Note: the PDK is modified. The flow below ran on IHP SG13G2 with a modified .lib file, in which the cells' delays, pin capacitances and power were randomly rescaled. The results are therefore not those of the original IHP SG13G2. The other PDK files (.lef, .gds, wire RC) are unchanged.

## config.mk

```make
export PLATFORM = ihp-sg13g2
export DESIGN_NAME = video_timing_gen
export DESIGN_NICKNAME = d
export VERILOG_FILES = /design/src/rtl/vtg_pkg.sv /design/src/rtl/vtg_pattern.sv /design/src/rtl/video_timing_gen.sv
export SDC_FILE = /design/constraint.sdc
export NUM_CORES = 1
export LEC_CHECK = 0
export ABC_CLOCK_PERIOD_IN_PS = 5000
export BUFFER_PORTS_ARGS = -buffer_cell sg13g2_buf_2
export CORE_UTILIZATION = 45
export CTS_CLUSTER_SIZE = 8
export DETAILED_ROUTE_END_ITERATION = 10
export GPL_ROUTABILITY_DRIVEN = 0
export LIB_FILES = /design/modified/sg13g2_stdcell_typ_1p20V_25C.lib
export PLACE_DENSITY = 0.73
export SLEW_MARGIN = 20
export SYNTH_ARGS = -nofsm -noshare
export SYNTH_HDL_FRONTEND = slang
export SYNTH_HIERARCHICAL = 1
export SYNTH_SLANG_ARGS = --single-unit
```

## constraint.sdc

```tcl
create_clock -name clk -period 5 [get_ports clk]
set_input_delay 0.25 -clock clk [delete_from_list [all_inputs] [get_ports clk]]
set_output_delay 0.25 -clock clk [all_outputs]
set_load 0.02 [all_outputs]
```

## src/rtl/vtg_pkg.sv

```systemverilog
// Shared types and constants for video_timing_gen: FSM states, pattern codes,
// colour-bar table and the LFSR used by the VTG_PRBS_EN pattern.
package vtg_pkg;

  typedef enum logic [1:0] {
    IDLE  = 2'd0,
    RUN   = 2'd1,
    DRAIN = 2'd2
  } vtg_state_e;

  localparam logic [1:0] PAT_BARS  = 2'd0;
  localparam logic [1:0] PAT_HRAMP = 2'd1;
  localparam logic [1:0] PAT_VRAMP = 2'd2;
  localparam logic [1:0] PAT_PRBS  = 2'd3;

  // {r,g,b} on/off per 8-pixel bar; index 0 is the leftmost bar (white .. black)
  localparam logic [7:0][2:0] BAR_TABLE = {
    3'b000, 3'b001, 3'b100, 3'b101, 3'b010, 3'b011, 3'b110, 3'b111
  };

  localparam logic [14:0] LFSR_SEED = 15'h7FFF;
  localparam logic [14:0] LFSR_TAPS = 15'h6000;  // x^15 + x^14 + 1

  function automatic logic [14:0] lfsr_next(input logic [14:0] s);
    return {s[13:0], ^(s & LFSR_TAPS)};
  endfunction

endpackage

```

## src/rtl/vtg_pattern.sv

```systemverilog
// Registered RGB test-pattern generator (bars, h/v ramps, PRBS when VTG_PRBS_EN).
// One cycle from de/p/l to RGB; RGB is zero whenever de is low.
module vtg_pattern
  import vtg_pkg::*;
#(
  parameter int DATA_W = 10
) (
  input  logic              clk,
  input  logic              reset,
  input  logic [5:0]        p_i,
  input  logic [5:0]        l_i,
  input  logic              de_i,
  input  logic [1:0]        sel_i,
  input  logic              frame_start_i,
  output logic [DATA_W-1:0] r_o,
  output logic [DATA_W-1:0] g_o,
  output logic [DATA_W-1:0] b_o
);

  logic [5:0]        pm1;
  logic [2:0]        bar_rgb;
  logic [DATA_W-1:0] ramp_h, ramp_v;
  logic [DATA_W-1:0] r_d, g_d, b_d;
  logic [DATA_W-1:0] r_q, g_q, b_q;

  assign pm1     = p_i - 6'd1;
  assign bar_rgb = BAR_TABLE[pm1[5:3]];
  assign ramp_h  = {p_i, {(DATA_W-6){1'b0}}};
  assign ramp_v  = {l_i, {(DATA_W-6){1'b0}}};

`ifdef VTG_PRBS_EN
  logic [14:0] lfsr_q, lfsr_d;

  always_comb begin
    lfsr_d = lfsr_q;
    if (frame_start_i) begin
      lfsr_d = LFSR_SEED;
    end else if (de_i) begin
      lfsr_d = lfsr_next(lfsr_q);
    end
  end

  always_ff @(posedge clk or posedge reset) begin
    if (reset) begin
      lfsr_q <= LFSR_SEED;
    end else begin
      lfsr_q <= lfsr_d;
    end
  end
`else
  logic unused_frame_start;
  assign unused_frame_start = frame_start_i;
`endif

  always_comb begin
    r_d = '0;
    g_d = '0;
    b_d = '0;
    if (de_i) begin
      case (sel_i)
        PAT_BARS: begin
          r_d = {DATA_W{bar_rgb[2]}};
          g_d = {DATA_W{bar_rgb[1]}};
          b_d = {DATA_W{bar_rgb[0]}};
        end
        PAT_HRAMP: begin
          r_d = ramp_h;
          g_d = ramp_h;
          b_d = ramp_h;
        end
        PAT_VRAMP: begin
          r_d = ramp_v;
          g_d = ramp_v;
          b_d = ramp_v;
        end
        PAT_PRBS: begin
`ifdef VTG_PRBS_EN
          r_d = DATA_W'(lfsr_q[9:0]);
          g_d = DATA_W'(lfsr_q[14:5]);
          b_d = DATA_W'({lfsr_q[4:0], lfsr_q[14:10]});
`endif
        end
        default: ;
      endcase
    end
  end

  always_ff @(posedge clk or posedge reset) begin
    if (reset) begin
      r_q <= '0;
      g_q <= '0;
      b_q <= '0;
    end else begin
      r_q <= r_d;
      g_q <= g_d;
      b_q <= b_d;
    end
  end

  assign r_o = r_q;
  assign g_o = g_q;
  assign b_o = b_q;

endmodule

```

## src/rtl/video_timing_gen.sv

```systemverilog
// Porch-parameterised vsync/hsync/de generator with RGB test pattern; PRBS pattern via VTG_PRBS_EN.
// All outputs registered, one cycle after the h/v counters; frames always run to completion.
module video_timing_gen
  import vtg_pkg::*;
#(
  parameter int PARAM_W = 6,
  parameter int CNT_W   = 9,
  parameter int DATA_W  = 10
) (
  input  logic               clk,
  input  logic               reset,
  input  logic               i_en,
  input  logic [PARAM_W-1:0] i_VSW,
  input  logic [PARAM_W-1:0] i_VBP,
  input  logic [PARAM_W-1:0] i_VACT,
  input  logic [PARAM_W-1:0] i_VFP,
  input  logic [PARAM_W-1:0] i_HSW,
  input  logic [PARAM_W-1:0] i_HBP,
  input  logic [PARAM_W-1:0] i_HACT,
  input  logic [PARAM_W-1:0] i_HFP,
  input  logic [1:0]         i_pattern_sel,
  output logic               o_vsync,
  output logic               o_hsync,
  output logic               o_de,
  output logic [DATA_W-1:0]  o_r,
  output logic [DATA_W-1:0]  o_g,
  output logic [DATA_W-1:0]  o_b,
  output logic [CNT_W-1:0]   o_h_cnt,
  output logic [CNT_W-1:0]   o_v_cnt,
  output logic               o_frame_done
);

  vtg_state_e         state_q, state_d;
  logic [CNT_W-1:0]   h_q, h_d, v_q, v_d;
  logic [PARAM_W-1:0] vsw_q, vbp_q, vact_q, vfp_q;
  logic [PARAM_W-1:0] hsw_q, hbp_q, hact_q, hfp_q;
  logic [1:0]         sel_q;

  logic [CNT_W-1:0]   in_htot, in_vtot, htot, vtot, ha0, va0, ha_end, va_end;
  logic               in_ok, load, eof, frame_start;
  logic               hsync_c, vsync_c, de_c;

  logic               vsync_q, hsync_q, de_q, frame_done_q;
  logic [CNT_W-1:0]   h_cnt_q, v_cnt_q;

  // Start/restart decisions use the incoming values, since those are what get latched.
  assign in_htot = CNT_W'(i_HSW) + CNT_W'(i_HBP) + CNT_W'(i_HACT) + CNT_W'(i_HFP);
  assign in_vtot = CNT_W'(i_VSW) + CNT_W'(i_VBP) + CNT_W'(i_VACT) + CNT_W'(i_VFP);
  assign in_ok   = (in_htot != '0) && (in_vtot != '0);

  assign ha0    = CNT_W'(hsw_q) + CNT_W'(hbp_q);
  assign va0    = CNT_W'(vsw_q) + CNT_W'(vbp_q);
  assign ha_end = ha0 + CNT_W'(hact_q);
  assign va_end = va0 + CNT_W'(vact_q);
  assign htot   = ha_end + CNT_W'(hfp_q);
  assign vtot   = va_end + CNT_W'(vfp_q);

  assign eof = (state_q != IDLE) && (h_q == htot) && (v_q == vtot);

  always_comb begin
    state_d = state_q;
    h_d     = h_q;
    v_d     = v_q;
    load    = 1'b0;
    case (state_q)
      IDLE: begin
        if (i_en) begin
          load = 1'b1;
          if (in_ok) begin
            state_d = RUN;
            h_d     = CNT_W'(1);
            v_d     = CNT_W'(1);
          end
        end
      end
      RUN, DRAIN: begin
        if (eof) begin
          load    = i_en;
          state_d = IDLE;
          h_d     = '0;
          v_d     = '0;
          if (i_en && in_ok) begin
            state_d = RUN;
            h_d     = CNT_W'(1);
            v_d     = CNT_W'(1);
          end
        end else begin
          if (h_q == htot) begin
            h_d = CNT_W'(1);
            v_d = v_q + CNT_W'(1);
          end else begin
            h_d = h_q + CNT_W'(1);
          end
          if (!i_en) begin
            state_d = DRAIN;
          end
        end
      end
      default: begin
        state_d = IDLE;
        h_d     = '0;
        v_d     = '0;
      end
    endcase
  end

  assign frame_start = load && in_ok;

  assign hsync_c = (h_q != '0) && (h_q <= CNT_W'(hsw_q));
  assign vsync_c = (v_q != '0) && (v_q <= CNT_W'(vsw_q));
  assign de_c    = (h_q > ha0) && (h_q <= ha_end) && (v_q > va0) && (v_q <= va_end);

  always_ff @(posedge clk or posedge reset) begin
    if (reset) begin
      state_q      <= IDLE;
      h_q          <= '0;
      v_q          <= '0;
      vsw_q        <= '0;
      vbp_q        <= '0;
      vact_q       <= '0;
      vfp_q        <= '0;
      hsw_q        <= '0;
      hbp_q        <= '0;
      hact_q       <= '0;
      hfp_q        <= '0;
      sel_q        <= '0;
      vsync_q      <= 1'b0;
      hsync_q      <= 1'b0;
      de_q         <= 1'b0;
      frame_done_q <= 1'b0;
      h_cnt_q      <= '0;
      v_cnt_q      <= '0;
    end else begin
      state_q <= state_d;
      h_q     <= h_d;
      v_q     <= v_d;
      if (load) begin
        vsw_q  <= i_VSW;
        vbp_q  <= i_VBP;
        vact_q <= i_VACT;
        vfp_q  <= i_VFP;
        hsw_q  <= i_HSW;
        hbp_q  <= i_HBP;
        hact_q <= i_HACT;
        hfp_q  <= i_HFP;
        sel_q  <= i_pattern_sel;
      end
      vsync_q      <= vsync_c;
      hsync_q      <= hsync_c;
      de_q         <= de_c;
      frame_done_q <= eof;
      h_cnt_q      <= h_q;
      v_cnt_q      <= v_q;
    end
  end

  vtg_pattern #(
    .DATA_W (DATA_W)
  ) u_pattern (
    .clk           (clk),
    .reset         (reset),
    .p_i           (6'(h_q - ha0)),
    .l_i           (6'(v_q - va0)),
    .de_i          (de_c),
    .sel_i         (sel_q),
    .frame_start_i (frame_start),
    .r_o           (o_r),
    .g_o           (o_g),
    .b_o           (o_b)
  );

  assign o_vsync      = vsync_q;
  assign o_hsync      = hsync_q;
  assign o_de         = de_q;
  assign o_h_cnt      = h_cnt_q;
  assign o_v_cnt      = v_cnt_q;
  assign o_frame_done = frame_done_q;

endmodule

```

## ihp-sg13g2_excerpts/config.mk

```make
# From ihp-sg13g2/config.mk (excerpt)
# A value set with ?= is a default, which the design's own settings replace.
export DONT_USE_CELLS += \
sg13g2_lgcp_1 \
sg13g2_sighold \
sg13g2_slgcp_1 \
sg13g2_dfrbp_2
export CORE_MARGIN ?= 17.5
export PLACE_DENSITY ?= 0.65
export MIN_ROUTING_LAYER    ?= Metal2
export MAX_ROUTING_LAYER    ?= Metal5
```

## ihp-sg13g2_excerpts/tech.lef

```lef
# From ihp-sg13g2/lef/sg13g2_tech.lef (excerpt)
LAYER Metal1
  TYPE ROUTING ;
  DIRECTION HORIZONTAL ;
  PITCH 0.42 ;
  WIDTH 0.16 ;
END Metal1
LAYER Metal2
  TYPE ROUTING ;
  DIRECTION VERTICAL ;
  PITCH 0.48 ;
  WIDTH 0.20 ;
END Metal2
LAYER Metal3
  TYPE ROUTING ;
  DIRECTION HORIZONTAL ;
  PITCH 0.42 ;
  WIDTH 0.20 ;
END Metal3
LAYER Metal4
  TYPE ROUTING ;
  DIRECTION VERTICAL ;
  PITCH 0.48 ;
  WIDTH 0.20 ;
END Metal4
LAYER Metal5
  TYPE ROUTING ;
  DIRECTION HORIZONTAL ;
  PITCH 0.42 ;
  WIDTH 0.20 ;
END Metal5
# From ihp-sg13g2/lef/sg13g2_stdcell.lef (excerpt)
SITE CoreSite
  CLASS CORE ;
  SIZE 0.48 BY 3.78 ;
END CoreSite
```

## ihp-sg13g2_excerpts/setRC.tcl

```tcl
# From ihp-sg13g2/setRC.tcl (excerpt)
# Resistance in kohm and capacitance in pF, per um of wire. Final timing uses extracted values instead.
set_layer_rc -layer Metal2 -resistance 2.53519E-03 -capacitance 1.69121E-04
set_layer_rc -layer Metal3 -resistance 1.54329E-03 -capacitance 1.82832E-04
set_layer_rc -layer Metal4 -resistance 6.31424E-04 -capacitance 1.66454E-04
set_layer_rc -layer Metal5 -resistance 6.84051E-04 -capacitance 8.57431E-05
set_wire_rc -signal -resistance 2.07259E-03 -capacitance 1.73072E-04
set_wire_rc -clock -resistance 2.48603E-03 -capacitance 1.44812E-04
```

## ihp-sg13g2_excerpts/modified/cells.lib

```liberty
/* modified .lib (not the original values) */
/* An excerpt, not the whole library; the values are the modified ones that the flow read. It holds,
   for a selection of cell families, the type with the most instances after synthesis of run 1. Some
   cells of the worst setup path after layout of run 1 are included. Delay tables are given for some
   arcs of that path, cut to the rows and columns near its slews and loads. Where several tables fit
   an arc's edges, the slowest sets its delay; tables that set no delay on this path are left out.
   The other tables are samples, cut to their first index points. Other cells, attributes and tables
   are omitted. */
/* /design/modified/sg13g2_stdcell_typ_1p20V_25C.lib (modified) */
library (sg13g2_stdcell_typ_1p20V_25C) {
  delay_model : table_lookup;
  capacitive_load_unit (1,pf);
  leakage_power_unit : "1pW";
  time_unit : "1ns";
  voltage_unit : "1V";
  nom_voltage : 1.2;
  power_lut_template (POWER_7x7ds1) {
    variable_1 : input_transition_time;
    variable_2 : total_output_net_capacitance;
  }
  lu_table_template (TIMING_DELAY_7x7ds1) {
    variable_1 : input_net_transition;
    variable_2 : total_output_net_capacitance;
  }
  power_lut_template (passive_POWER_7x1ds1) {
    variable_1 : input_transition_time;
  }
  cell (sg13g2_a21oi_1) {
    area : 9.072;
    cell_leakage_power : 77.8444;
    pin (Y) {
      direction : "output";
      function : "!((A1*A2)+B1)";
    }
    pin (A1) {
      direction : "input";
      capacitance : 0.00289336;
    }
    pin (A2) {
      direction : "input";
      capacitance : 0.00292751;
    }
    pin (B1) {
      direction : "input";
      capacitance : 0.00276316;
    }
  }
  cell (sg13g2_a22oi_1) {
    area : 10.8486;
    pin (Y) {
      direction : "output";
      function : "!((A1*A2)+(B1*B2))";
      timing () {
        related_pin : "B1";
        timing_sense : negative_unate;
        timing_type : combinational;
        when : "(A1 * !A2)";
        cell_fall (TIMING_DELAY_7x7ds1) {
          index_1 ("0.0966, 0.174");
          index_2 ("0.001, 0.0234, 0.039");
          values ( \
            "0.0963094, 0.251267, 0.34697", \
            "0.119509, 0.298007, 0.398176" \
          );
        }
      }
    }
    pin (A1) {
      direction : "input";
      capacitance : 0.00297947;
    }
    pin (A2) {
      direction : "input";
      capacitance : 0.00297186;
    }
    pin (B1) {
      direction : "input";
      capacitance : 0.00291636;
    }
    pin (B2) {
      direction : "input";
      capacitance : 0.00289477;
    }
  }
  cell (sg13g2_and2_1) {
    area : 9.072;
    cell_leakage_power : 99.0792;
    pin (X) {
      direction : "output";
      function : "(A*B)";
      timing () {
        related_pin : "A";
        timing_sense : positive_unate;
        timing_type : combinational;
        cell_rise (TIMING_DELAY_7x7ds1) {
          index_1 ("0.0186, 0.0966, 0.174");
          index_2 ("0.001, 0.0234, 0.039");
          values ( \
            "0.08022, 0.163449, 0.21633", \
            "0.11917, 0.203576, 0.256365", \
            "0.144729, 0.230136, 0.283198" \
          );
        }
      }
    }
    pin (A) {
      direction : "input";
      capacitance : 0.00274596;
    }
    pin (B) {
      direction : "input";
      capacitance : 0.00273901;
    }
  }
  cell (sg13g2_buf_1) {
    area : 7.2576;
    cell_leakage_power : 126.865;
    pin (X) {
      direction : "output";
      function : "A";
      timing () {
        related_pin : "A";
        timing_sense : positive_unate;
        timing_type : combinational;
        cell_rise (TIMING_DELAY_7x7ds1) {
          index_1 ("0.0186, 0.0966, 0.174, 0.3294");
          index_2 ("0.0234, 0.039");
          values ( \
            "0.134919, 0.185902", \
            "0.174597, 0.225664", \
            "0.199811, 0.250781", \
            "0.237164, 0.288038" \
          );
        }
      }
    }
    pin (A) {
      direction : "input";
      capacitance : 0.00208232;
    }
  }
  cell (sg13g2_dfrbpq_1) {
    area : 48.9888;
    cell_leakage_power : 536.042;
    pin (Q) {
      direction : "output";
      function : "IQ";
      timing () {
        related_pin : "CLK";
        timing_sense : non_unate;
        timing_type : rising_edge;
        cell_rise (TIMING_DELAY_7x7ds1) {
          index_1 ("0.0186, 0.0966, 0.174");
          index_2 ("0.0234, 0.039");
          values ( \
            "0.259221, 0.3099", \
            "0.303851, 0.354667", \
            "0.333742, 0.384545" \
          );
        }
      }
    }
    pin (CLK) {
      direction : "input";
      capacitance : 0.0026035;
      internal_power () {
        rise_power (passive_POWER_7x1ds1) {
          index_1 ("0.0186, 0.0966, 0.174");
          values ( \
            "0.00905838, 0.00874161, 0.00876326" \
          );
        }
      }
    }
    pin (D) {
      direction : "input";
      capacitance : 0.00133444;
    }
    pin (RESET_B) {
      direction : "input";
      capacitance : 0.00478146;
    }
    ff (IQ,IQN) {
      clear : "RESET_B'";
      clocked_on : "CLK";
      next_state : "D";
    }
  }
  cell (sg13g2_inv_1) {
    area : 5.4432;
    cell_leakage_power : 44.1022;
    pin (Y) {
      direction : "output";
      function : "!(A)";
      timing () {
        related_pin : "A";
        timing_sense : negative_unate;
        timing_type : combinational;
        cell_rise (TIMING_DELAY_7x7ds1) {
          index_1 ("0.0186, 0.0966, 0.174");
          index_2 ("0.001, 0.0234");
          values ( \
            "0.0195365, 0.0806521", \
            "0.0378417, 0.12101", \
            "0.0469863, 0.152978" \
          );
        }
      }
    }
    pin (A) {
      direction : "input";
      capacitance : 0.00332624;
    }
  }
  cell (sg13g2_mux2_1) {
    area : 18.144;
    cell_leakage_power : 184.754;
    pin (X) {
      direction : "output";
      function : "(!S*A0)+(S*A1)";
      timing () {
        related_pin : "A0";
        timing_sense : positive_unate;
        timing_type : combinational;
        cell_rise (TIMING_DELAY_7x7ds1) {
          index_1 ("0.0186, 0.0966, 0.174");
          index_2 ("0.001, 0.0234, 0.039");
          values ( \
            "0.101091, 0.191455, 0.248255", \
            "0.146533, 0.237323, 0.294246", \
            "0.177456, 0.269389, 0.326495" \
          );
        }
      }
    }
    pin (A0) {
      direction : "input";
      capacitance : 0.00311422;
    }
    pin (A1) {
      direction : "input";
      capacitance : 0.00323076;
    }
    pin (S) {
      direction : "input";
      capacitance : 0.00565635;
    }
  }
  cell (sg13g2_nand2_1) {
    area : 7.2576;
    cell_leakage_power : 73.121;
    pin (Y) {
      direction : "output";
      function : "!(A*B)";
      timing () {
        related_pin : "A";
        timing_sense : negative_unate;
        timing_type : combinational;
        cell_rise (TIMING_DELAY_7x7ds1) {
          index_1 ("0.0966, 0.174, 0.3294, 0.6408, 1.263");
          index_2 ("0.001, 0.0234, 0.039");
          values ( \
            "0.0555061, 0.164482, 0.22135", \
            "0.0688077, 0.207401, 0.271061", \
            "0.0855153, 0.27392, 0.353844", \
            "0.104484, 0.370497, 0.478333", \
            "0.122503, 0.493627, 0.649254" \
          );
        }
      }
      internal_power () {
        related_pin : "B";
        rise_power (POWER_7x7ds1) {
          index_1 ("0.0186, 0.0966, 0.174");
          index_2 ("0.001, 0.0234, 0.039");
          values ( \
            "0.0015537, 0.00167122, 0.00165156", \
            "0.00143219, 0.00156279, 0.00156693", \
            "0.00152486, 0.00151367, 0.00154323" \
          );
        }
      }
    }
    pin (A) {
      direction : "input";
      capacitance : 0.00297251;
    }
    pin (B) {
      direction : "input";
      capacitance : 0.00306746;
    }
  }
  cell (sg13g2_nor2_1) {
    area : 7.2576;
    cell_leakage_power : 53.9003;
    pin (Y) {
      direction : "output";
      function : "!(A+B)";
      timing () {
        related_pin : "B";
        timing_sense : negative_unate;
        timing_type : combinational;
        cell_fall (TIMING_DELAY_7x7ds1) {
          index_1 ("0.0966, 0.174, 0.3294");
          index_2 ("0.0234, 0.039");
          values ( \
            "0.189254, 0.248362", \
            "0.243568, 0.313137", \
            "0.324783, 0.414443" \
          );
        }
      }
    }
    pin (A) {
      direction : "input";
      capacitance : 0.00264539;
    }
    pin (B) {
      direction : "input";
      capacitance : 0.00253958;
    }
  }
  cell (sg13g2_o21ai_1) {
    area : 9.072;
    cell_leakage_power : 120.308;
    pin (Y) {
      direction : "output";
      function : "!((A1+A2)*B1)";
      timing () {
        related_pin : "A1";
        timing_sense : negative_unate;
        timing_type : combinational;
        cell_rise (TIMING_DELAY_7x7ds1) {
          index_1 ("0.0186, 0.0966");
          index_2 ("0.001, 0.0234, 0.039");
          values ( \
            "0.0695152, 0.232572, 0.344223", \
            "0.0991622, 0.266273, 0.378219" \
          );
        }
      }
    }
    pin (A1) {
      direction : "input";
      capacitance : 0.00333783;
    }
    pin (A2) {
      direction : "input";
      capacitance : 0.00330719;
    }
    pin (B1) {
      direction : "input";
      capacitance : 0.00317753;
    }
  }
  cell (sg13g2_or2_1) {
    area : 9.072;
    cell_leakage_power : 85.0223;
    pin (X) {
      direction : "output";
      function : "(A+B)";
      timing () {
        related_pin : "A";
        timing_sense : positive_unate;
        timing_type : combinational;
        cell_rise (TIMING_DELAY_7x7ds1) {
          index_1 ("0.0186, 0.0966, 0.174");
          index_2 ("0.001, 0.0234");
          values ( \
            "0.0704584, 0.152926", \
            "0.116913, 0.200035", \
            "0.146871, 0.23108" \
          );
        }
      }
    }
    pin (A) {
      direction : "input";
      capacitance : 0.00204906;
    }
    pin (B) {
      direction : "input";
      capacitance : 0.00190661;
    }
  }
  cell (sg13g2_xnor2_1) {
    area : 14.5152;
    cell_leakage_power : 148.023;
    pin (Y) {
      direction : "output";
      function : "!(A^B)";
      internal_power () {
        related_pin : "B";
        rise_power (POWER_7x7ds1) {
          index_1 ("0.0186, 0.0966");
          index_2 ("0.001, 0.0234");
          values ( \
            "0.00922741, 0.00918906", \
            "0.00883627, 0.00901914" \
          );
        }
      }
    }
    pin (A) {
      direction : "input";
      capacitance : 0.00635262;
    }
    pin (B) {
      direction : "input";
      capacitance : 0.00574979;
    }
  }
  cell (sg13g2_xor2_1) {
    area : 14.5152;
    pin (X) {
      direction : "output";
      function : "(A^B)";
      timing () {
        related_pin : "B";
        timing_sense : positive_unate;
        timing_type : combinational;
        when : "!A";
        cell_rise (TIMING_DELAY_7x7ds1) {
          index_1 ("0.174, 0.3294");
          index_2 ("0.0234, 0.039, 0.0648");
          values ( \
            "0.294353, 0.39651, 0.565797", \
            "0.330556, 0.432957, 0.602001" \
          );
        }
      }
    }
    pin (A) {
      direction : "input";
      capacitance : 0.00649216;
    }
    pin (B) {
      direction : "input";
      capacitance : 0.00580324;
    }
  }
}
```

The following results are with the modified .lib, not the original.
# After elaboration in Yosys (flattened, before gate mapping)
# Memory sizes are Yosys's and may differ from the RTL's.
# Cells that the tools add are included.
# classes
n_addsub	17
magnitude_cmp	7
eq_ne	10
mux	25
n_reduce_logical	20
# op_table
operator	count
10-bit case mux with 3 select lines	3
9-bit 2-to-1 mux	6
8-bit by 6-bit adder with 9-bit output	4
9-bit case mux with 2 select lines	2
9-bit nonzero test	4
7-bit by 6-bit adder with 8-bit output	4
10-bit 2-to-1 mux	3
6-bit by 6-bit adder with 7-bit output	4
9-bit by 1-bit adder with 9-bit output (second input constant)	2
9-bit == test	2
9-bit by 7-bit greater-than comparator with 1-bit output	2
9-bit by 6-bit less-or-equal comparator with 1-bit output	2
9-bit by 8-bit less-or-equal comparator with 1-bit output	2
6-bit subtractor	2
1-bit logical AND	9
2-bit 2-to-1 mux	4
3-bit inequality test (second input constant)	2
3-bit AND reduction	2
6-bit by 1-bit subtractor with 6-bit output (second input constant)	1
2-bit by 1-bit == test with 1-bit output (second input constant)	2
2-bit == test (second input constant)	2
2-bit logical NOT	2
3-bit by 4-bit less-than comparator with 1-bit output (second input constant)	1
1-bit 2-to-1 mux	4
other kinds (7)	8
# word_totals
reg_bits	122
mem_bits_ro	24
inputBits	53
wordCells	101
n_memories	1
# memory_table
name	words	word_bits	read_ports	rd_ports_with_merged_regs	write_ports	line_no	rtl
(no name shown)	8	3	1	0	0	vtg_pattern.sv:27	assign bar_rgb = BAR_TABLE[pm1[5:3]];

# Depth between registers and ports, before layout
# Gate-level depths: netlist of run 1.
# depth
ltp_word	9
mapped_depth	23

# Cells and area by module
# Netlist of run 1, hierarchy kept.
# modules_own_cells
module	instances	cells_per_inst	area_each_um2	seq_area_each_um2
video_timing_gen	1	1263	16036.4	4507.0
vtg_pattern	1	84	1574.7	1028.8

# Worst setup path after synthesis of run 1
# Ideal clock, no wire load.
# synth_timing
kind	register to register
start	register hbp_q[0]
end	register v_q[8]
t_arrival_ns	3.681
required_ns	4.856
path_slack_ns	1.175
stages_incl_launch_ff	18
path_buffers	3
period_less_slack_ns	3.825
path_cell_list	dfrbpq_1 -> buf_8 -> a21o_2 -> a21oi_2 -> xor2_1 -> o21ai_1 -> a221oi_1 -> nor4_2 -> mux2_1 -> a221oi_1 -> a221oi_1 -> and3_1 -> or4_1 -> buf_4 -> buf_16 -> nor3_1 -> mux2_1 -> a21o_1
# synth_via
elab_chain_len	8
# synth_lines
element	line_no	rtl
start: declaration	video_timing_gen.sv:36	logic [PARAM_W-1:0] hsw_q, hbp_q, hact_q, hfp_q;
start signal: assignment	video_timing_gen.sv:143	hbp_q <= i_HBP;
6-bit by 6-bit adder with 7-bit output *	video_timing_gen.sv:51	assign ha0 = CNT_W'(hsw_q) + CNT_W'(hbp_q);
7-bit by 6-bit adder with 8-bit output *	video_timing_gen.sv:53	assign ha_end = ha0 + CNT_W'(hact_q);
8-bit by 6-bit adder with 9-bit output *	video_timing_gen.sv:55	assign htot = ha_end + CNT_W'(hfp_q);
9-bit == test *	video_timing_gen.sv:58, video_timing_gen.sv:88	
1-bit logical AND (2 in series)	video_timing_gen.sv:58	assign eof = (state_q != IDLE) && (h_q == htot) && (v_q == vtot);
3-bit inequality test (no line) / 9-bit 2-to-1 mux (equally long branches)	--	
3-bit AND reduction (no line) / 9-bit case mux with 2 select lines (equally long branches)	--	
end signal: assignment	video_timing_gen.sv:136	v_q <= v_d;
end: declaration	video_timing_gen.sv:34	logic [CNT_W-1:0] h_q, h_d, v_q, v_d;
# Mark *: on every way between the ends. The rest lies on a longest branch, timed or not.
# A chain may end at the register's enable or synchronous reset.

# Worst setup path after layout of run 1
# layout_timing
start	register vbp_q[2]
end	register vsw_q[2]
# layout_via
elab_chain_len	7
# layout_lines
element	line_no	rtl
start: declaration	video_timing_gen.sv:35	logic [PARAM_W-1:0] vsw_q, vbp_q, vact_q, vfp_q;
start signal: assignment	video_timing_gen.sv:139	vbp_q <= i_VBP;
6-bit by 6-bit adder with 7-bit output	video_timing_gen.sv:52	assign va0 = CNT_W'(vsw_q) + CNT_W'(vbp_q);
7-bit by 6-bit adder with 8-bit output	video_timing_gen.sv:54	assign va_end = va0 + CNT_W'(vact_q);
8-bit by 6-bit adder with 9-bit output	video_timing_gen.sv:56	assign vtot = va_end + CNT_W'(vfp_q);
9-bit == test	video_timing_gen.sv:58	
1-bit logical AND	video_timing_gen.sv:58	
1-bit 2-to-1 mux	video_timing_gen.sv:77	if (eof) begin
1-bit case mux with 2 select lines	video_timing_gen.sv:65	case (state_q)
end signal: assignment	video_timing_gen.sv:138	vsw_q <= i_VSW;
end: declaration	video_timing_gen.sv:35	
# No other way between the ends.

# The excerpt's cells in the synthesized netlist of run 1
# synth_cells_by_type
cell_type	count	total_area_um2
nand2_1	160	1161.2
dfrbpq_1	113	5535.7
buf_1	110	798.3
nor2_1	102	740.3
o21ai_1	91	825.6
a21oi_1	89	807.4
xnor2_1	75	1088.6
inv_1	53	288.5
a22oi_1	34	368.9
xor2_1	24	348.4
and2_1	22	199.6
or2_1	19	172.4
mux2_1	14	254.0
types not in the excerpt (25)	441	5022.3
total	1347	17611.1

# Worst setup path after layout of run 1, arc by arc
# Loads are pin plus wire capacitance. Wire resistance can move a delay away from a plain table lookup.
# layout_launch
kind	register to register
launch_clk_at_ns	0.4331
# layout_arcs
cell_type	pins	edges	wire_delay_in_ns	input_slew_ns	fanout	load_pF	cell_delay_ns
dfrbpq_1	CLK->Q	rise->rise	0.0000	0.0359	6	0.0280	0.2838
buf_1	A->X	rise->rise	0.0003	0.1394	5	0.0266	0.1989
nor2_1	B->Y	rise->fall	0.0004	0.1346	7	0.0318	0.2505
nor2_1	B->Y	fall->rise	0.0000	0.2286	3	0.0134	0.2781
a21oi_1	A2->Y	rise->fall	0.0001	0.2461	2	0.0076	0.2101
nor3_1	C->Y	fall->rise	0.0001	0.1296	3	0.0159	0.3590
nand3_1	C->Y	rise->fall	0.0002	0.3802	8	0.0368	0.5013
nand2_1	A->Y	fall->rise	0.0002	0.4328	2	0.0138	0.2142
xor2_1	B->X	rise->rise	0.0001	0.1797	4	0.0258	0.3113
a21oi_1	A1->Y	rise->fall	0.0002	0.2753	1	0.0034	0.1769
a22oi_1	B2->Y	fall->rise	0.0000	0.1230	1	0.0073	0.1833
a22oi_1	B1->Y	rise->fall	0.0001	0.1530	2	0.0098	0.1807
buf_1	A->X	fall->fall	0.0001	0.1357	5	0.0329	0.2035
buf_1	A->X	fall->fall	0.0008	0.1266	7	0.0341	0.2040
buf_1	A->X	fall->fall	0.0003	0.1306	6	0.0220	0.1728
buf_1	A->X	fall->fall	0.0002	0.0907	8	0.0315	0.1842
nor4_1	B->Y	fall->rise	0.0006	0.1210	1	0.0100	0.3949
a221oi_1	C1->Y	rise->fall	0.0002	0.3537	1	0.0085	0.1895
nand2_1	A->Y	fall->rise	0.0001	0.1884	1	0.0020	0.0765
# layout_capture
t_arrival_ns	5.0104
required_ns	5.2812
path_slack_ns	0.2708

The following results are with the modified .lib, not the original.
==> impl_metrics.json, run 1 <==
{
  "grt_overflow_total": 0,
  "numCtsBuffers": 49,
  "nets": 1561,
  "drt-metal2-wl_mm": 19.7,
  "vias_per_cell": 6.63,
  "period_share_pct": 94.6,
  "grt_max_degree": 17,
  "nWellTaps": 0,
  "path_clk_slew_ps": 40,
  "place_inst": 1443,
  "setup_viol_count_final": 0,
  "initialDrtViolationCount": 656,
  "first_pass_iters": 5,
  "grt_pass1_vias": 10000,
  "endpoint_kind": "register",
  "worstPathRequired_ps": 5280,
  "ioPinCount": 105,
  "critPathKind": "register to register",
  "cts_tree": "built",
  "avgSynthCellArea_sq_um": 13.1,
  "hpwl_mm": 32.5,
  "arrival_ps": 5010,
  "fin_crit_ps": 4730,
  "rsz0062_at_grt": "false",
  "cts_hold_buf": 0,
  "core-area_sq_um": 38000,
  "port_buffers": 104,
  "areaGrowthSynthToFinish_pct": 13.4,
  "wl_mm": 41.4,
  "fp.dieH_um": 233,
  "drcViolationCount": 0,
  "drv_cap": 0,
  "slew_headroom_pct": 71.9,
  "antenna_found_initial": 0,
  "final_common_cell": "nand2_1",
  "fin_tns_setup_ps": 0,
  "worstSetupStartpointType": "register",
  "final_cell_mix": "nand2_1 (160), buf_1 (148), buf_2 (129)",
  "finalHoldViolations": 0,
  "rows": 51,
  "place_ws_ps": 377,
  "maxSlewViolCount": 0,
  "die_w_um": 233,
  "dpl_cell_area_sq_um": 18200,
  "cts_sinks": 113,
  "syn-cell-area_sq_um": 17600,
  "violations": "max-fanout violations",
  "layout_setup_ws_ps": 271,
  "stdcell_count": 1521,
  "wire_per_inst_um": 27.2,
  "finalClockSkew_ps": 14.6,
  "fin_area_sq_um": 20000,
  "track_usage_pct": 9.94,
  "antenna_left": 0,
  "start_util_pct": 46.3,
  "clkLatencyLatePin_ps": 430,
  "cts.path.max_buffers": 3,
  "grt_pass1_wl_mm": 64.8,
  "htree_levels": 5,
  "hold_class": "input port to register",
  "antenna_cells": 0,
  "drv_fanout": 1,
  "drive_gt1_share_pct": 13.0,
  "reg2reg_slack_ps": 270,
  "status": "finished, violations left",
  "worstMarginPinSlew_ps": 705,
  "vias": 10100,
  "max_freq_ghz": 0.211,
  "route.metal3.wl_mm": 20.2,
  "cp_max_fo": 8,
  "syn_inst": 1346,
  "synth-warning-count": 4,
  "wl_metal4_mm": 1.50,
  "syn-num-nets": 1399,
  "dieArea_sq_um": 54200,
  "cts_root_buf": "buf_8"
}
layout make-up:
type                            instances  area [sq um]
Clock buffer                           64          1640
Fill cell                            2251         18100
Inverter                               53           288
Multi-Input combinational cell       1029         10400
Sequential cell                       113          5540
Timing Repair Buffer                  262          2110
sequential cells by signal, indices dropped and copies added, names as in the netlist, 7 cells and up:
| name | count |
|---|---|
| h_q | 9 |
| o_h_cnt | 9 |
| o_v_cnt | 9 |
| u_pattern/b_o | 7 |
| u_pattern/g_o | 7 |
| u_pattern/r_o | 7 |
| v_q | 9 |
final timing paths:
path	startpoint	to	depth (start not counted)
worst max-delay path	vbp_q[2]$_DFFE_PP0P_	vsw_q[2]$_DFFE_PP0P_	18
worst min register to register	v_q[3]$_DFFE_PP0P_	o_v_cnt[3]$_DFF_PP0_	0
max in group asynchronous	reset	vact_q[4]$_DFFE_PP0P_	6
min in group asynchronous	reset	u_pattern/r_o[5]$_DFF_PP0_	2
worst max register to register	vbp_q[2]$_DFFE_PP0P_	vsw_q[2]$_DFFE_PP0P_	18
worst min-delay path	i_VFP[2]	vfp_q[2]$_DFFE_PP0P_	3
through the flow:
stage | util [%] | hold slack, ps
global route | 52.5 | 23.8
detailed placement | 47.9 | 274
floorplan | - | 224
CTS | 52.2 | 25.6
global placement | 47.9 | 275
finish | 52.5 | 55.6
per-layer routing:
metal,global-route usage [%],share of wire (%),vias to the layer above
Metal4,0.0161,3.6,4
Metal3,17.3,49,282
Metal5,0.0829,0.17,-
Metal1,-,-,5128
Metal2,22.8,48,4665
critical path, stage by stage, from the launching register on:
cell      delay, ps
dfrbpq_1        280
buf_1           200
nor2_1          250
nor2_1          280
a21oi_1         210
nor3_1          360
nand3_1         500
nand2_1         210
xor2_1          310
a21oi_1         180
a22oi_1         180
a22oi_1         180
buf_1           200
buf_1           200
buf_1           170
buf_1           180
nor4_1          390
a221oi_1        190
nand2_1          80
repair_timing:
item	CTS	global route
setup buffers	0	14
endpoints found under the setup margin	0	15
hold endpoints to repair	0	0
gates resized for setup	0	2
Power of run 1 is not shown: default switching activity piles up to over one toggle a cycle in this logic, so the estimate is an artifact.
==> run 2, diff against run 1 <==
CORE_UTILIZATION = 55   (was 45)
PLACE_DENSITY = 0.84   (was 0.73)
The following results are with the modified .lib, not the original.
==> run 2 against run 1 <==
Net effect:
- the flow still finishes with violations (max-fanout violations)
- clock skew about the same
- design area grew 0.15%
- count of clock-buffer cells in the layout unchanged
- maximum frequency down 1.1%
- core utilization up 12 points
- hold slack better by 1.8 ps
- critical path depth is 3 lower
==> impl_metrics.json, run 2 (synthesis results as in run 1) <==
{
  "fin_crit_ps": 4780,
  "period_share_pct": 95.6,
  "die_w_um": 214,
  "hold_class": "input port to register",
  "whs_endpoint": "vfp_q[2]$_DFFE_PP0P_",
  "start_util_pct": 56.7,
  "max_freq_ghz": 0.209,
  "areaGrowthSynthToFinish_pct": 13.6,
  "cts_tree": "built",
  "grt_pass1_wl_mm": 64.4,
  "arrival_ps": 5030,
  "drv_cap": 0,
  "grt_pass1_vias": 9959,
  "fp.dieH_um": 214,
  "hold_path_startpoint": "i_VFP[2]",
  "drive_gt1_share_pct": 13.2,
  "grt_max_degree": 17,
  "stdcell_count": 1519,
  "core-area_sq_um": 31000,
  "violations": "max-fanout violations",
  "place_inst": 1437,
  "route.metal3.wl_mm": 19.5,
  "nWellTaps": 0,
  "htree_levels": 5,
  "reg2reg_to": "v_q[4]$_DFFE_PP0P_",
  "antenna_cells": 0,
  "numCtsBuffers": 49,
  "finalClockSkew_ps": 14.7,
  "final_cell_mix": "nand2_1 (160), buf_1 (143), buf_2 (129)",
  "worstReg2RegStart": "hbp_q[0]$_DFFE_PP0P_",
  "hpwl_mm": 31.9,
  "worstPathRequired_ps": 5250,
  "endpoint_kind": "register",
  "cts.path.max_buffers": 3,
  "reg2reg_slack_ps": 220,
  "nFillCells": 1630,
  "finalHoldViolations": 0,
  "path_clk_slew_ps": 30,
  "seqCellArea_sq_um": 5540,
  "worstMarginPinSlew_ps": 687,
  "track_usage_pct": 11.8,
  "final_common_cell": "nand2_1",
  "cts_hold_buf": 0,
  "cts_sinks": 113,
  "setup_viol_count_final": 0,
  "antenna_found_initial": 0,
  "dieArea_sq_um": 45800,
  "worstSetupStartpointType": "register",
  "drcViolationCount": 0,
  "drv_fanout": 1,
  "vias_per_cell": 7.02,
  "rows": 46,
  "multi_input_area_sq_um": 10400,
  "ioPinCount": 105,
  "maxSlewViolCount": 0,
  "reg2reg_depth": 15,
  "initialDrtViolationCount": 976,
  "vias": 10700,
  "port_buffers": 104,
  "hold_depth": 3,
  "grt_overflow_total": 0,
  "slew_headroom_pct": 72.6,
  "first_pass_iters": 4,
  "clkLatencyLatePin_ps": 430,
  "cp_max_fo": 8,
  "antenna_left": 0,
  "status": "finished, violations left",
  "wl_mm": 41.6,
  "drt-metal2-wl_mm": 19.2,
  "wire_per_inst_um": 27.4,
  "wl_metal4_mm": 2.76,
  "critPathKind": "register to register",
  "nets": 1559,
  "cts_root_buf": "buf_8"
}
==> run 2: how the worst max path moves through the flow <==
| stage | slack (ps) | depth (start not counted) | from | to |
|---|---|---|---|---|
| after floorplan | 1170 | 17 | hbp_q[0]$_DFFE_PP0P_ | v_q[8]$_DFFE_PP0P_ |
| after global placement | 490 | 17 | vsw_q[0]$_DFFE_PP0P_ | vbp_q[3]$_DFFE_PP0P_ |
| after detailed placement | 320 | 17 | vsw_q[0]$_DFFE_PP0P_ | vbp_q[3]$_DFFE_PP0P_ |
| after CTS | 270 | 17 | vsw_q[0]$_DFFE_PP0P_ | hact_q[1]$_DFFE_PP0P_ |
| after global routing | -30 | 19 | vsw_q[0]$_DFFE_PP0P_ | vfp_q[4]$_DFFE_PP0P_ |
| final | 220 | 15 | hbp_q[0]$_DFFE_PP0P_ | v_q[4]$_DFFE_PP0P_ |
==> run 2: stage by stage <==
stage               util, %  hold WS [ps]  worst slack [ps]  area [sq um]  setup TNS, ps
floorplan                 -           224              1170         17600              0
finish                 64.4          57.4               220         20000              0
detailed placement     58.6           316               316         18200              0
global placement       58.6           313               489         18200              0
CTS                    63.9          37.7               272         19800              0
global route           64.4          57.1             -28.7         20000          -28.7
==> run 2: metal layers <==
metal   up-vias  share of wire (%)  global-route usage, %
Metal5        -               0.27                 0.0308
Metal1     5127                  -                      -
Metal3      556                 47                   19.9
Metal2     4971                 46                   27.9
Metal4        8                6.6                  0.222
==> run 2: critical path: stages (launching register included) <==
cell and delay [ps]:
dfrbpq_1 290, a21o_2 240, a221oi_1 110, a21o_2 300
a221oi_1 440, xnor2_1 470, xor2_1 280, xor2_1 260
a221oi_1 350, a221oi_1 190, and3_1 130, or4_1 360
buf_1 250, nor3_2 520, a22oi_1 240, o21ai_1 150
==> run 2: layout make-up <==
class	count	area share, %
clock buffer	64	8.20
inverter	53	1.44
multi-input combinational	1029	52.0
sequential	113	27.7
timing repair buffer	260	10.7
==> run 2: repair_timing <==
| action | in CTS | in global routing |
|---|---|---|
| setup buffers | 0 | 18 |
| resized for setup | 0 | 1 |
| endpoints found under the setup margin | 0 | 59 |
Power of run 2 is left out for the same reason.
